### config.mk
export PLATFORM = asap7
export DESIGN_NAME = btn_event_debounce
export DESIGN_NICKNAME = d
export VERILOG_FILES = /design/src/rtl/btn_pkg.sv /design/src/rtl/btn_sync.sv /design/src/rtl/btn_event_debounce.sv
export SDC_FILE = /design/constraint.sdc
export NUM_CORES = 1
export LEC_CHECK = 0
export ABC_AREA = 1
export BUFFER_PORTS_ARGS = -buffer_cell BUFx4_ASAP7_75t_R
export CAP_MARGIN = 20
export CORE_ASPECT_RATIO = 2
export CORE_MARGIN = 1
export CORE_UTILIZATION = 65
export CORNER = WC
export DETAILED_ROUTE_END_ITERATION = 10
export GPL_TIMING_DRIVEN = 0
export PLACE_DENSITY = 0.86
export SETUP_SLACK_MARGIN = 15.0
export SYNTH_ARGS = -nofsm -noshare
export SYNTH_HDL_FRONTEND = slang
export SYNTH_SLANG_ARGS = --single-unit
### constraint.sdc
# times in ps, capacitances in fF
create_clock -name CLK -period 1010 [get_ports CLK]
set_input_delay 50.5 -clock CLK [delete_from_list [all_inputs] [get_ports CLK]]
set_output_delay 50.5 -clock CLK [all_outputs]
set_load 1 [all_outputs]
### src/rtl/btn_pkg.sv
// Shared definitions for the button conditioning stage: state encoding,
// 12 MHz timing defaults and small elaboration-time helpers.
package btn_pkg;

    typedef enum logic [1:0] {
        IDLE         = 2'd0,
        PRESS_WAIT   = 2'd1,
        HELD         = 2'd2,
        RELEASE_WAIT = 2'd3
    } btn_state_e;

    // 1 ms debounce, 0.5 s long-press, 0.1 s repeat at 12 MHz
    localparam int unsigned DEF_DEBOUNCE_CYCLES = 12000;
    localparam int unsigned DEF_LONG_CYCLES     = 6000000;
    localparam int unsigned DEF_REPEAT_CYCLES   = 1200000;
    localparam bit          DEF_REPEAT_EN       = 1'b1;

    // ceil(log2(v)); returns 0 for v <= 1
    function automatic int unsigned clog2_f(input int unsigned v);
        int unsigned r;
        r = 0;
        for (int i = 0; i < 32; i++) begin
            if ((32'd1 << i) < v) begin
                r = i + 1;
            end
        end
        return r;
    endfunction

    function automatic int unsigned max_f(input int unsigned a, input int unsigned b);
        return (a > b) ? a : b;
    endfunction

endpackage

### src/rtl/btn_sync.sv
// Two-flop synchroniser for an asynchronous pin. RESET_VAL is the pin's
// inactive level so a reset never looks like activity downstream.
module btn_sync #(
    parameter logic RESET_VAL = 1'b1
) (
    input  logic clk,
    input  logic rst,
    input  logic d_in,
    output logic q_out
);

    logic meta_q, meta_d;
    logic sync_q, sync_d;

    // shift the pin through the two stages
    always_comb begin
        meta_d = d_in;
        sync_d = meta_q;
    end

    // chain registers, reset to the inactive pin level
    always_ff @(posedge clk) begin
        if (rst) begin
            meta_q <= RESET_VAL;
            sync_q <= RESET_VAL;
        end else begin
            meta_q <= meta_d;
            sync_q <= sync_d;
        end
    end

    assign q_out = sync_q;

endmodule

### src/rtl/btn_event_debounce.sv
// Button conditioning: synchronise BTN_N, debounce it, and emit registered
// single-cycle PRESS / RELEASE / LONG / REPEAT events plus a clean level.
//
// state        | meaning
// IDLE         | released and stable
// PRESS_WAIT   | low seen, counting stable low samples
// HELD         | press accepted, hold timer running
// RELEASE_WAIT | high seen while held, hold timer frozen
module btn_event_debounce
    import btn_pkg::*;
#(
    parameter int unsigned DEBOUNCE_CYCLES = DEF_DEBOUNCE_CYCLES,
    parameter int unsigned LONG_CYCLES     = DEF_LONG_CYCLES,
    parameter int unsigned REPEAT_CYCLES   = DEF_REPEAT_CYCLES,
    parameter bit          REPEAT_EN       = DEF_REPEAT_EN
) (
    input  logic CLK,
    input  logic RST,
    input  logic BTN_N,
    output logic BTN_LEVEL,
    output logic PRESS,
    output logic RELEASE,
    output logic LONG,
    output logic REPEAT
);

    localparam int unsigned DB_W   = clog2_f(DEBOUNCE_CYCLES) + 1;
    localparam int unsigned HOLD_W = clog2_f(max_f(LONG_CYCLES, REPEAT_CYCLES)) + 1;

    localparam logic [DB_W-1:0]   DB_ONE    = DB_W'(1);
    localparam logic [DB_W-1:0]   DB_LAST   = DB_W'(DEBOUNCE_CYCLES - 1);
    localparam logic [HOLD_W-1:0] HOLD_ONE  = HOLD_W'(1);
    localparam logic [HOLD_W-1:0] LONG_LAST = HOLD_W'(LONG_CYCLES - 1);
    localparam logic [HOLD_W-1:0] REP_LAST  = HOLD_W'(REPEAT_CYCLES - 1);

    logic btn_s;

    btn_state_e        state_q, state_d;
    logic [DB_W-1:0]   db_cnt_q, db_cnt_d;
    logic [HOLD_W-1:0] hold_q, hold_d;
    logic              long_done_q, long_done_d;
    logic              level_q, level_d;
    logic              press_q, press_d;
    logic              release_q, release_d;
    logic              long_q, long_d;
    logic              repeat_q, repeat_d;

    logic [HOLD_W-1:0] hold_adv;
    logic              long_adv;
    logic              long_fire;
    logic              rep_fire;

    btn_sync #(
        .RESET_VAL (1'b1)
    ) u_sync (
        .clk   (CLK),
        .rst   (RST),
        .d_in  (BTN_N),
        .q_out (btn_s)
    );

    // One cycle of hold timing: count to LONG, then cycle modulo REPEAT.
    // The counter is reset at each threshold so it can never wrap.
    always_comb begin
        hold_adv  = hold_q;
        long_adv  = long_done_q;
        long_fire = 1'b0;
        rep_fire  = 1'b0;
        if (!long_done_q) begin
            if (hold_q == LONG_LAST) begin
                long_fire = 1'b1;
                long_adv  = 1'b1;
                hold_adv  = '0;
            end else begin
                hold_adv = hold_q + HOLD_ONE;
            end
        end else if (REPEAT_EN) begin
            if (hold_q == REP_LAST) begin
                rep_fire = 1'b1;
                hold_adv = '0;
            end else begin
                hold_adv = hold_q + HOLD_ONE;
            end
        end
    end

    // Next-state and registered-output logic
    always_comb begin
        state_d     = state_q;
        db_cnt_d    = db_cnt_q;
        hold_d      = hold_q;
        long_done_d = long_done_q;
        level_d     = level_q;
        press_d     = 1'b0;
        release_d   = 1'b0;
        long_d      = 1'b0;
        repeat_d    = 1'b0;
        case (state_q)
            IDLE: begin
                if (!btn_s) begin
                    state_d  = PRESS_WAIT;
                    db_cnt_d = DB_ONE;
                end
            end
            PRESS_WAIT: begin
                if (btn_s) begin
                    state_d  = IDLE;
                    db_cnt_d = '0;
                end else if (db_cnt_q == DB_LAST) begin
                    state_d     = HELD;
                    db_cnt_d    = '0;
                    hold_d      = '0;
                    long_done_d = 1'b0;
                    level_d     = 1'b1;
                    press_d     = 1'b1;
                end else begin
                    db_cnt_d = db_cnt_q + DB_ONE;
                end
            end
            HELD: begin
                if (btn_s) begin
                    // release candidate takes priority over a due LONG/REPEAT
                    state_d  = RELEASE_WAIT;
                    db_cnt_d = DB_ONE;
                end else begin
                    hold_d      = hold_adv;
                    long_done_d = long_adv;
                    long_d      = long_fire;
                    repeat_d    = rep_fire;
                end
            end
            RELEASE_WAIT: begin
                if (!btn_s) begin
                    // bounce: resume timing so only the high samples are lost
                    state_d     = HELD;
                    db_cnt_d    = '0;
                    hold_d      = hold_adv;
                    long_done_d = long_adv;
                    long_d      = long_fire;
                    repeat_d    = rep_fire;
                end else if (db_cnt_q == DB_LAST) begin
                    state_d   = IDLE;
                    db_cnt_d  = '0;
                    level_d   = 1'b0;
                    release_d = 1'b1;
                end else begin
                    db_cnt_d = db_cnt_q + DB_ONE;
                end
            end
            default: begin
                state_d = IDLE;
            end
        endcase
    end

    // State, counters and output registers
    always_ff @(posedge CLK) begin
        if (RST) begin
            state_q     <= IDLE;
            db_cnt_q    <= '0;
            hold_q      <= '0;
            long_done_q <= 1'b0;
            level_q     <= 1'b0;
            press_q     <= 1'b0;
            release_q   <= 1'b0;
            long_q      <= 1'b0;
            repeat_q    <= 1'b0;
        end else begin
            state_q     <= state_d;
            db_cnt_q    <= db_cnt_d;
            hold_q      <= hold_d;
            long_done_q <= long_done_d;
            level_q     <= level_d;
            press_q     <= press_d;
            release_q   <= release_d;
            long_q      <= long_d;
            repeat_q    <= repeat_d;
        end
    end

    assign BTN_LEVEL = level_q;
    assign PRESS     = press_q;
    assign RELEASE   = release_q;
    assign LONG      = long_q;
    assign REPEAT    = repeat_q;

endmodule
# Word-level counts from Yosys, hierarchy flattened
# Cells that the tools add are included.
classes:
  addsub: 2
  mul: 0
  div_mod_pow: 0
  magnitude_cmp: 0
  n_eq_ne: 15
  n_shift: 0
  muxes: 32
  n_bitwise: 5
  n_reduce_logical: 12
op_table:
  columns: ["operator", "count"]
  rows:
  - ["$mux 24", 6]
  - ["$mux 15", 5]
  - ["$pmux 15 s4", 1]
  - ["$pmux 24 s2", 1]
  - ["$add 24x1->24 const B", 1]
  - ["$eq 24x21->1 const B", 1]
  - ["$eq 24x23->1 const B", 1]
  - ["$add 15x1->15 const B", 1]
  - ["$eq 15x14->1 const B", 1]
  - ["$mux 2", 6]
  - ["$mux 1", 10]
  - ["$ne 2x2->1 const B", 5]
  - ["$pmux 2 s4", 1]
  - ["$reduce_and 4->1", 2]
  - ["$reduce_or 4->1", 2]
  - ["$reduce_or 3->1", 2]
  - ["$not 1->1", 5]
  - ["$reduce_and 5->1", 1]
  - ["$eq 2x2->1 const B", 2]
  - ["$ne 2x1->1 const B", 2]
  - ["$pmux 1 s2", 2]
  - ["$reduce_bool 2->1", 2]
  - ["$ne 3x2->1 const B", 1]
  - ["$ne 3x3->1 const B", 1]
  - ["other kinds (4)", 4]
totals:
  register_bits: 49
  latch_bits: 0
  ram_bits: 0
  rom_bits: 0
  inputBits: 3
  out_inout_bits: 5
  word_cells: 77
  n_memories: 0

# Depth between registers and ports, before layout
# Gate-level depths: netlist of run 1.
depth:
  depth_word: 5
  mapped_depth: 10
  mapped_depth_nobuf: 9

# Cells and area by module
# Synthesis of run 1 repeated with hierarchy kept, for this count alone.
hier_totals:
  cells_unflattened: 399
  area_unflattened_um2: 47.312
by_module_without_submodules:
  columns: ["mod", "n_inst", "cells_per_inst", "area_each_um2", "seq_area_each_um2"]
  rows:
  - ["btn_event_debounce", 1, 392, 46.292, 13.705]
  - ["btn_sync", 1, 7, 1.021, 0.583]

# Worst setup path before layout of run 1
# No wires, ideal clock.
synth_path:
  kind: "register to register"
  startpoint: "register db_cnt_q[0]"
  endpoint: "register hold_q[11]"
  setup_ps: 29.1
  arrival_ps: 416.5
  t_required_ps: 980.9
  path_slack_ps: 564.5
  path_stages_with_launch: 10
  synth_period_minus_slack_ps: 445.5
  path_cell_list: "DFFHQNx1 > NOR2x2 > NAND2x2 > NOR2x2 > NAND3x2 > OAI21x1 > BUFx6f > NAND2x2 > XNOR2x2 > NOR2x2"
synth_via:
  elab_chain_cells: 3
synth_lines:
  columns: ["item", "line", "source"]
  rows:
  - ["from (decl)", "btn_event_debounce.sv:39", "logic [DB_W-1:0] db_cnt_q, db_cnt_d;"]
  - ["from (signal assigned)", "btn_event_debounce.sv:170", "db_cnt_q <= db_cnt_d;"]
  - ["$eq 15x14->1", "btn_event_debounce.sv:109", "end else if (db_cnt_q == DB_LAST) begin"]
  - ["$ne 2x2->1 (no line)", null, null]
  - ["$reduce_and 4->1 (no line)", null, null]
  - ["to (signal assigned)", "btn_event_debounce.sv:171", "hold_q <= hold_d;"]
  - ["to (decl)", "btn_event_debounce.sv:40", "logic [HOLD_W-1:0] hold_q, hold_d;"]
# Every way passes these cells.
# A chain may end at the register's enable or synchronous reset.

# Worst setup path in the final report of run 1
layout_path:
  startpoint: "register db_cnt_q[0]"
  endpoint: "register hold_q[0]"
# Same word-level chain as after synthesis.

==> flow_summary.yaml, run 1 <==
pwr:
  comb_power_share_pct: 4.8
  p_int_mw: 0.0617
  power_density_nw_per_um2: 1600
  clockPowerShare_pct: 39.1
  seqPwrFrac_pct: 56.1
  ir_drop_uv: 3360
  power.switching_mw: 0.0184
  switching_share_pct: 22.8
  leakagePower_nw: 602
drt:
  postRouteAntennaNets: 0
  wl_per_cell_um: 1.68
  via_count: 2865
  drc: 0
  wl_um: 797
  first_pass_iters: 2
  via_per_inst: 6.04
  drt_iter0_markers: 38
yosys:
  syn-num-nets: 375
  ys_seq_area_share_pct: 31.0
  yosys.area.top_type_share_pct: 31.0
  synthTopCellsByArea: "DFFHQNx1 31%, NOR2x1 9.3%, NAND2x1 8.7%, NAND3x1 5.9%, AOI21x1 4.6%"
  syn_avg_cell_area_um2: 0.124
  yosysWarnings: 1
  synth_area_um2: 46.1
  synth-seq-cells: 49
  ys_types: 29
  synth_area_leader_cell: "DFFHQNx1"
  synthCells: 372
clocking:
  clock_latency_ps: 86
  cts_buffer_depth: 2
  cts_tree: "built"
  htree_levels: 2
  clockRootBuffer: "BUFx4"
  cts.sinks: 49
  cts_buffers: 5
  clk_pin_slew_worst_paths_ps: 45
sta:
  rsz0062_at_grt: "no"
  fin_setup_tns_ps: 0
  fin_skew_ps: 6.41
  fmax_mhz: 2050
  worst_slew_pin_slew_ps: 137
  slew_headroom_pct: 57.3
  finalHoldViolCount: 0
  slew_violations: 0
  setup_viol: 0
  min_period_ps: 488
  period_share_pct: 48.3
run_status:
  status: "completed"
critical_path:
  crit_top_cell: "NOR2x2"
  arrival_ps: 552
  critPathKind: "flop to flop"
  critPathTopFamily: "simple AND/OR/NAND/NOR gates"
  critPathMaxFanout: 10
  r2r_cells: 9
  r2r_end: "hold_q[0]"
  rrSetupSlack_ps: 522
  worst_path_largest_cell_delay_ps: 116
  cp_num_buf_inv: 2
  crit_path_start_kind: "flop"
  end_kind: "flop"
  r2r_start: "db_cnt_q[0]"
  path_cells: "NOR2x2 > NAND2x2 > NOR2x2 > NAND3x2 > OAI21x1 > INVx2 > OAI21x1 > BUFx6f > NOR2x2"
  crit_path_top_delay_cell: "DFFHQNx1"
  critPathRequiredTime_ps: 1075
cells_and_area:
  regMostFlops: "hold_q"
  final_cell_area_um2: 50.5
  num-fill-cells: 361
  stdcell_count: 474
  drive_gt1_share_pct: 23.5
  largest_register_ffs: 24
  antennaDiodeCount: 0
  fin_nets: 390
  layout-area-overhead-vs-synth_pct: 9.52
  top_regs: "hold_q: 24 flops, db_cnt_q: 15 flops, state_q: 2 flops"
worst_hold_path:
  hold_depth: 3
  worstHoldStart: "RST"
  hold_path.class: "input port to flop"
  hold_end: "state_q[1]"
die:
  dieHeight_um: 13.9
  core_area_um2: 68.3
  row_count: 43
  start_util_pct: 67.5
  io_pins: 8
  die_area_um2: 111
  fp.dieW_um: 7.96
grt:
  overflow: 0
  grt_pass1_wl_mm: 1.29
  grt_start_max_net_pins: 17
  grt_usage_pct: 9.55
  grt_pass1_vias: 2896
place:
  place_congestion: 0.540
  dp_hpwl_um: 640
  numPortBuffers: 6
  place_area_um2: 49.2
  dp_cells: 464
job:
  drv_cap: 0
-- through the flow --
| stage | hold WS, ps | util, % | total power [mW] | worst slack [ps] |
|---|---|---|---|---|
| floorplan | 66.9 | - | 0.0504 | 564 |
| global placement | 68.1 | 72.0 | 0.0510 | 535 |
| detailed placement | 68.4 | 72.0 | 0.0510 | 530 |
| CTS | 4.09 | 73.8 | 0.0809 | 525 |
| global route | 3.61 | 73.9 | 0.0823 | 503 |
| finish | 3.67 | 73.9 | 0.0807 | 522 |
-- synthesized netlist by cell type --
cell type	count
AND2x2	15
AND2x4	1
AND3x1	20
AND4x1	4
AO21x1	17
AO22x1	1
AOI211x1	4
AOI21x1	18
BUFx2	6
BUFx3	1
BUFx6f	2
DFFHQNx1	49
INVx1	47
INVx2	4
NAND2x1	46
NAND2x2	6
NAND3x1	17
NAND3x2	1
NOR2x1	49
NOR2x2	14
NOR3x1	5
OA211x2	1
OA21x2	6
OAI21x1	11
OR2x2	1
OR3x1	8
OR4x1	1
XNOR2x2	4
XOR2x2	13
-- power by group through the flow --
| stage | Clock (mW) | Combinational [mW] | Sequential [mW] |
|---|---|---|---|
| after floorplan | 0 | 0.00318 | 0.0473 |
| after global placement | 0 | 0.00372 | 0.0473 |
| after detailed placement | 0 | 0.00376 | 0.0473 |
| after CTS | 0.0319 | 0.00382 | 0.0453 |
| after global routing | 0.0330 | 0.00400 | 0.0453 |
| final | 0.0316 | 0.00386 | 0.0453 |
-- cell families after synthesis --
logic type	Yosys count	share of synthesized area (%)
AO/OA/AOI/OAI	58	13.9
XOR/XNOR	17	5.91
buffers and inverters	60	6.74
flip-flops	49	31.0
AND/OR/NAND/NOR	188	42.4
-- layout by cell type (no fill, tap or decap), types with 11 or more instances in the layout --
cell,instances
NOR2x1,49
DFFHQNx1,49
AND3x1,20
AND2x2,15
NAND3x1,17
OAI21x1,11
BUFx4,11
AO21x1,17
AOI21x1,18
NAND2x1,46
XOR2x2,13
INVx1,47
NOR2x2,14
-- cell type report --
| type | instances | area [um^2] | area share (%) |
|---|---|---|---|
| Buffer | 9 | 0.816 | 1.62 |
| Clock buffer | 6 | 0.948 | 1.88 |
| Clock inverter | 2 | 0.175 | 0.347 |
| Inverter | 51 | 2.29 | 4.53 |
| Multi-Input combinational cell | 263 | 28.7 | 56.9 |
| Sequential cell | 49 | 14.3 | 28.3 |
| Tap cell | 86 | 2.51 | 4.97 |
| Timing Repair Buffer | 8 | 0.758 | 1.50 |
-- per-layer routing --
layer	up-vias	wire length (um)	global-route usage, %
M7	-	0	0
M6	0	0	0
M5	0	13	2.18
M4	18	22	1.69
M3	79	540	26.2
M2	1559	221	14.2
M1	1209	-	-
-- repair_timing --
action | CTS | global route
setup buffers | 0 | 0
hold buffers | 1 | 1
endpoints found under the hold margin | 1 | 1
gates resized for setup | 0 | 0
-- worst max-delay path by stage --
stage,from,to,slack [ps],cells past startpoint
2_1_floorplan,db_cnt_q[0],hold_q[11],564,9
3_3_place_gp,hold_q[0],hold_q[8],535,9
3_5_place_dp,hold_q[0],hold_q[8],530,9
4_1_cts,hold_q[0],hold_q[11],525,9
5_1_grt,db_cnt_q[0],hold_q[0],503,9
6_report,db_cnt_q[0],hold_q[0],522,9
-- worst register-to-register path, delay by kind of cell, from the launching register on --
family	cells	stage delay, ps
flip-flops	1	116
AO/OA/AOI/OAI	2	60
buffers and inverters	2	99
AND/OR/NAND/NOR	5	191
No activity file was read; power rests on OpenSTA's default activity.
==> inputs of run 2 (changes only) <==
--- a/config.mk
+++ b/config.mk
@@ -10,11 +10,11 @@
 export CAP_MARGIN = 20
 export CORE_ASPECT_RATIO = 2
 export CORE_MARGIN = 1
-export CORE_UTILIZATION = 65
+export CORE_UTILIZATION = 56
 export CORNER = WC
 export DETAILED_ROUTE_END_ITERATION = 10
 export GPL_TIMING_DRIVEN = 0
-export PLACE_DENSITY = 0.86
+export PLACE_DENSITY = 0.79
 export SETUP_SLACK_MARGIN = 15.0
 export SYNTH_ARGS = -nofsm -noshare
 export SYNTH_HDL_FRONTEND = slang
==> constraint.sdc (replaced) <==
# times in ps, capacitances in fF
create_clock -name CLK -period 422 [get_ports CLK]
set_input_delay 21.1 -clock CLK [delete_from_list [all_inputs] [get_ports CLK]]
set_output_delay 21.1 -clock CLK [all_outputs]
set_load 1 [all_outputs]
==> run 2 against run 1 <==
Die area increased by 13%. Sequential power increased by 140%. Clock power increased by 86%. Via count increased by 15%. Count of clock-buffer cells in the layout increased by 1. Global-route usage increased by 0.23 points. Highest routed layer unchanged.
==> flow_summary.yaml, run 2 (synthesis results as in run 1) <==
sta:
  min_period_ps: 419
  worst_slew_pin_slew_ps: 117
  fmax_mhz: 2390
  fin_skew_ps: 7.33
  setup_viol: 0
  rsz0062_at_grt: "yes"
  slew_violations: 0
  period_share_pct: 99.2
  slew_headroom_pct: 63.6
  finalHoldViolCount: 0
critical_path:
  r2r_cells: 9
  crit_path_start_kind: "flop"
  critPathRequiredTime_ps: 490
  end_kind: "flop"
  critPathMaxFanout: 5
  arrival_ps: 486
  critPathKind: "flop to flop"
pwr:
  total_power_mw: 0.177
  seqPwrFrac_pct: 60.9
  power_density_nw_per_um2: 3080
  switching_share_pct: 24.0
  comb_power_share_pct: 5.9
  ir_drop_uv: 1680
  p_int_mw: 0.134
  clockPowerShare_pct: 33.1
  power.switching_mw: 0.0425
  leakagePower_nw: 762
die:
  fp.dieW_um: 8.42
  die_area_um2: 125
  start_util_pct: 57.0
  dieHeight_um: 14.8
  io_pins: 8
  core_area_um2: 80.9
  row_count: 47
place:
  dp_hpwl_um: 645
  numPortBuffers: 6
  place_congestion: 0.554
drt:
  first_pass_iters: 3
  m4_length_um: 39
  wl_per_cell_um: 1.74
  dr_wl_m3_um: 603
  drt_iter0_markers: 33
  via_count: 3299
  postRouteAntennaNets: 0
  routed.top_layer: "M5"
  drc: 0
  wl_um: 964
  wl_m2_um: 267
  via_per_inst: 5.97
clocking:
  cts.sinks: 49
  cts_buffers: 5
  cts_buffer_depth: 2
  clockRootBuffer: "BUFx4"
  cts_tree: "built"
  clk_pin_slew_worst_paths_ps: 42
  clock_latency_ps: 86
  htree_levels: 2
worst_hold_path:
  hold_path.class: "input port to flop"
  hold_depth: 3
cells_and_area:
  top_regs: "hold_q: 24 flops, db_cnt_q: 15 flops, state_q: 2 flops"
  fin_util_pct: 71.3
  num-fill-cells: 401
  antennaDiodeCount: 0
  drive_gt1_share_pct: 40.3
  regMostFlops: "hold_q"
  fin_nets: 461
  largest_register_ffs: 24
  layout_common_cells: "59 x BUFx2, 49 x DFFHQNx1, 44 x NOR2x1"
  layout-area-overhead-vs-synth_pct: 25.1
  final_common_cell: "BUFx2"
grt:
  grt_pass1_vias: 3266
  grt_pass1_wl_mm: 1.50
  grt_start_max_net_pins: 15
  grt_usage_pct: 9.79
  overflow: 0
job:
  drv_cap: 0
run_status:
  status: "completed"
-- run 2: cell count changes in the layout (fill, tap and decap cells not counted), sizes merged --
cell	delta
BUF	+72
INV	-1
-- run 2: per-stage QoR --
stage | cell area, um^2 | std cells | setup TNS [ps] | hold slack [ps] | setup WS, ps
after floorplan | 46.1 | 372 | -169 | 37.5 | -20.5
final | 57.7 | 553 | 0 | 3.93 | 3.42
after global placement | 49.5 | 472 | -823 | 51.2 | -48.4
after CTS | 55.5 | 535 | -12.6 | 3.61 | -5.73
after global routing | 57.7 | 553 | -30.1 | 0.553 | -6.76
after detailed placement | 49.5 | 472 | -941 | 53.3 | -53.9
-- run 2: power by group through the flow --
stage	combinational [mW]	sequential [mW]	clock, mW
after floorplan	0.00701	0.113	0
after global placement	0.00821	0.113	0
after detailed placement	0.00827	0.113	0
after CTS	0.00980	0.108	0.0586
after global routing	0.0109	0.108	0.0620
final	0.0105	0.108	0.0587
-- run 2: critical path, cell delays in order (launching register included) --
cell and delay, ps:
DFFHQNx1 101, NOR2x2 30, NAND2x2 25, NOR2x2 27, NAND3x2 34, OAI21x1 37
BUFx6f 46, NAND2x2 20, XNOR2x2 62, NOR2x2 15
-- run 2: cell type report --
| class | count | area (um^2) | area share (%) |
|---|---|---|---|
| flip-flops and latches | 49 | 14.3 | 24.8 |
| inverters | 51 | 2.41 | 4.17 |
| repair buffers | 79 | 6.58 | 11.4 |
| clock inverters | 1 | 0.0729 | 0.126 |
| plain buffers | 9 | 0.860 | 1.49 |
| multi-input cells | 263 | 30.0 | 52.1 |
| clock buffers | 7 | 0.700 | 1.21 |
| well taps | 94 | 2.74 | 4.75 |
-- run 2: final timing paths --
path / startpoint / end / slack [ps]
min reg2reg: u_sync.meta_q / u_sync.q_out / 69
max reg2reg: db_cnt_q[0] / hold_q[11] / 3
max: db_cnt_q[0] / hold_q[11] / 3
min: BTN_N / u_sync.meta_q / 4
-- run 2: routing by layer --
metal | up-vias | GRT usage, %
M7 | - | 0
M2 | 1789 | 14.7
M4 | 34 | 1.57
M3 | 129 | 24.9
M5 | 0 | 4.93
M6 | 0 | 0
M1 | 1347 | -
-- run 2: repair_timing --
| action | in CTS | in global routing |
|---|---|---|
| hold buffers | 4 | 0 |
| gates resized for setup | 22 | 21 |
| endpoints found under the setup margin | 36 | 29 |
| hold endpoints to repair | 3 | 0 |
| gates cloned | 2 | 0 |
| pin swaps | 17 | 26 |
| setup buffers | 49 | 18 |
==> inputs of run 3 (changes only) <==
--- a/config.mk
+++ b/config.mk
@@ -15,7 +15,7 @@
 export DETAILED_ROUTE_END_ITERATION = 10
 export GPL_TIMING_DRIVEN = 0
 export PLACE_DENSITY = 0.79
-export SETUP_SLACK_MARGIN = 15.0
+export SETUP_SLACK_MARGIN = 40.0
 export SYNTH_ARGS = -nofsm -noshare
 export SYNTH_HDL_FRONTEND = slang
 export SYNTH_SLANG_ARGS = --single-unit
==> run 3 against run 2 <==
The run now ends with setup timing unresolved. Clock power increased by 7.0%. Die area unchanged. Count of clock-buffer cells in the layout decreased by 1. Utilization increased by 0.50 points. Via count decreased by 1.7%. Worst setup slack got worse by 13 ps. Largest cell class unchanged.
==> flow_summary.yaml, run 3 (synthesis results as in run 1) <==
pwr:
  total_power_mw: 0.182
  power_density_nw_per_um2: 3140
  leakagePower_nw: 796
  ir_drop_uv: 1180
drt:
  dr_wl_m3_um: 645
  wl_per_cell_um: 1.77
  m4_length_um: 26
  wl_um: 973
  via_count: 3243
  drc: 0
  wl_m2_um: 262
  first_pass_iters: 4
  via_per_inst: 5.89
  postRouteAntennaNets: 0
  drt_iter0_markers: 17
clocking:
  cts_buffer_depth: 2
  htree_levels: 2
  cts.sinks: 49
  clockRootBuffer: "BUFx4"
  clk_pin_slew_worst_paths_ps: 44
  clock_latency_ps: 86
  cts_buffers: 5
  cts_tree: "built"
place:
  dp_cells: 472
  numPortBuffers: 6
  dp_hpwl_um: 675
  place_area_um2: 49.5
  place_congestion: 0.545
  pre_cts_slack_ps: -60.6
cells_and_area:
  fin_nets: 459
  regMostFlops: "hold_q"
  stdcell_count: 551
  num-fill-cells: 368
  final_cell_area_um2: 58.1
  antennaDiodeCount: 0
  layout_common_cells: "54 x BUFx2, 49 x DFFHQNx1, 45 x NOR2x1"
  layout-area-overhead-vs-synth_pct: 26.0
  final_common_cell: "BUFx2"
  top_regs: "hold_q: 24 flops, db_cnt_q: 15 flops, state_q: 2 flops"
  drive_gt1_share_pct: 39.6
  largest_register_ffs: 24
sta:
  fin_skew_ps: 6.32
  setup_viol: 14
  slew_violations: 0
  worst_slew_pin_slew_ps: 121
  fmax_mhz: 2310
  period_share_pct: 102
  finalHoldViolCount: 0
  min_period_ps: 432
  slew_headroom_pct: 62.3
  fin_ws_ps: -10.0
  rsz0062_at_grt: "yes"
grt:
  grt_usage_pct: 9.92
  overflow: 0
  grt_pass1_vias: 3306
  grt_pass1_wl_mm: 1.51
  grt_start_max_net_pins: 16
run_status:
  failed_checks: "setup timing"
  status: "complete, but fails checks"
job:
  drv_cap: 0
die:
  fp.dieW_um: 8.42
  die_area_um2: 125
  core_area_um2: 80.9
  start_util_pct: 57.0
  row_count: 47
  dieHeight_um: 14.8
  io_pins: 8
critical_path:
  critPathKind: "flop to flop"
  worst_path_largest_cell_delay_ps: 104
  crit_path_top_delay_cell: "DFFHQNx1"
  cp_num_buf_inv: 2
  arrival_ps: 500
  path_cells: "NOR2x2 > NAND2x2 > NOR2x2 > BUFx3 > BUFx6f > NAND2x2 > NOR2x1 > NAND2x1 > XOR2x2 > NAND2x1 > AOI21x1"
  critPathRequiredTime_ps: 490
  critPathMaxFanout: 4
  critPathTopFamily: "simple AND/OR/NAND/NOR gates"
  end_kind: "flop"
  crit_path_start_kind: "flop"
worst_hold_path:
  hold_path.class: "input port to flop"
==> run 3: changes by cell type in the layout (fill, tap and decap cells not counted), sizes merged <==
cell,delta
INV,+1
BUF,-3
==> run 3: area by class of cell <==
class                           instances  area [um^2]  area share (%)
Tap cell                               94         2.74            4.72
Clock buffer                            6        0.714            1.23
Buffer                                  9        0.875            1.51
Multi-Input combinational cell        263         29.7            51.2
Inverter                               51         2.45            4.22
Clock inverter                          2        0.146           0.251
Sequential cell                        49         14.3            24.6
Timing Repair Buffer                   77         7.14            12.3
==> run 3: through the flow <==
step                hold slack, ps  utilization, %  TNS, ps
finish                        20.6            71.8    -72.6
global route                  19.0            71.8     -376
CTS                           1.80            69.5     -325
detailed placement            50.4            61.2    -1031
global placement              50.7            61.2     -904
floorplan                     37.5               -     -173
==> run 3: worst min-delay path: cells and delay by family <==
kind | cells | cell delay (ps)
buffers and inverters | 4 | 99
AOI/OAI and AO/OA | 1 | 13
==> run 3: what timing repair did <==
item,4_1_cts,5_1_grt
gates resized for setup,41,13
hold buffers,4,1
endpoints found under the setup margin,43,43
hold endpoints to repair,3,1
setup buffers,45,19
pin swaps,29,16
gates cloned,2,0
==> run 3: path summary, 6_finish.rpt <==
| kind | startpoint | cells past startpoint | slack [ps] | endpoint |
|---|---|---|---|---|
| hold reg to reg | u_sync.meta_q | 1 | 69 | u_sync.q_out |
| setup reg to reg | db_cnt_q[1] | 11 | -10 | db_cnt_q[11] |
| setup / recovery | db_cnt_q[1] | 11 | -10 | db_cnt_q[11] |
| hold / removal | RST | 5 | 21 | state_q[1] |
==> run 3: metal layers <==
metal / part of all wire [%] / global-route usage [%] / vias up
M3: 66 / 26.5 / 97
M7: 0 / 0 / -
M4: 2.7 / 1.43 / 24
M5: 3.9 / 3.75 / 0
M2: 27 / 14.7 / 1777
M6: 0 / 0 / 0
M1: - / - / 1345
==> run 3: report_power, final <==
group          switching (mW)  internal, mW
registers            0.000323         0.108
logic                 0.00658       0.00408
clock network          0.0366        0.0262
total                  0.0435         0.138
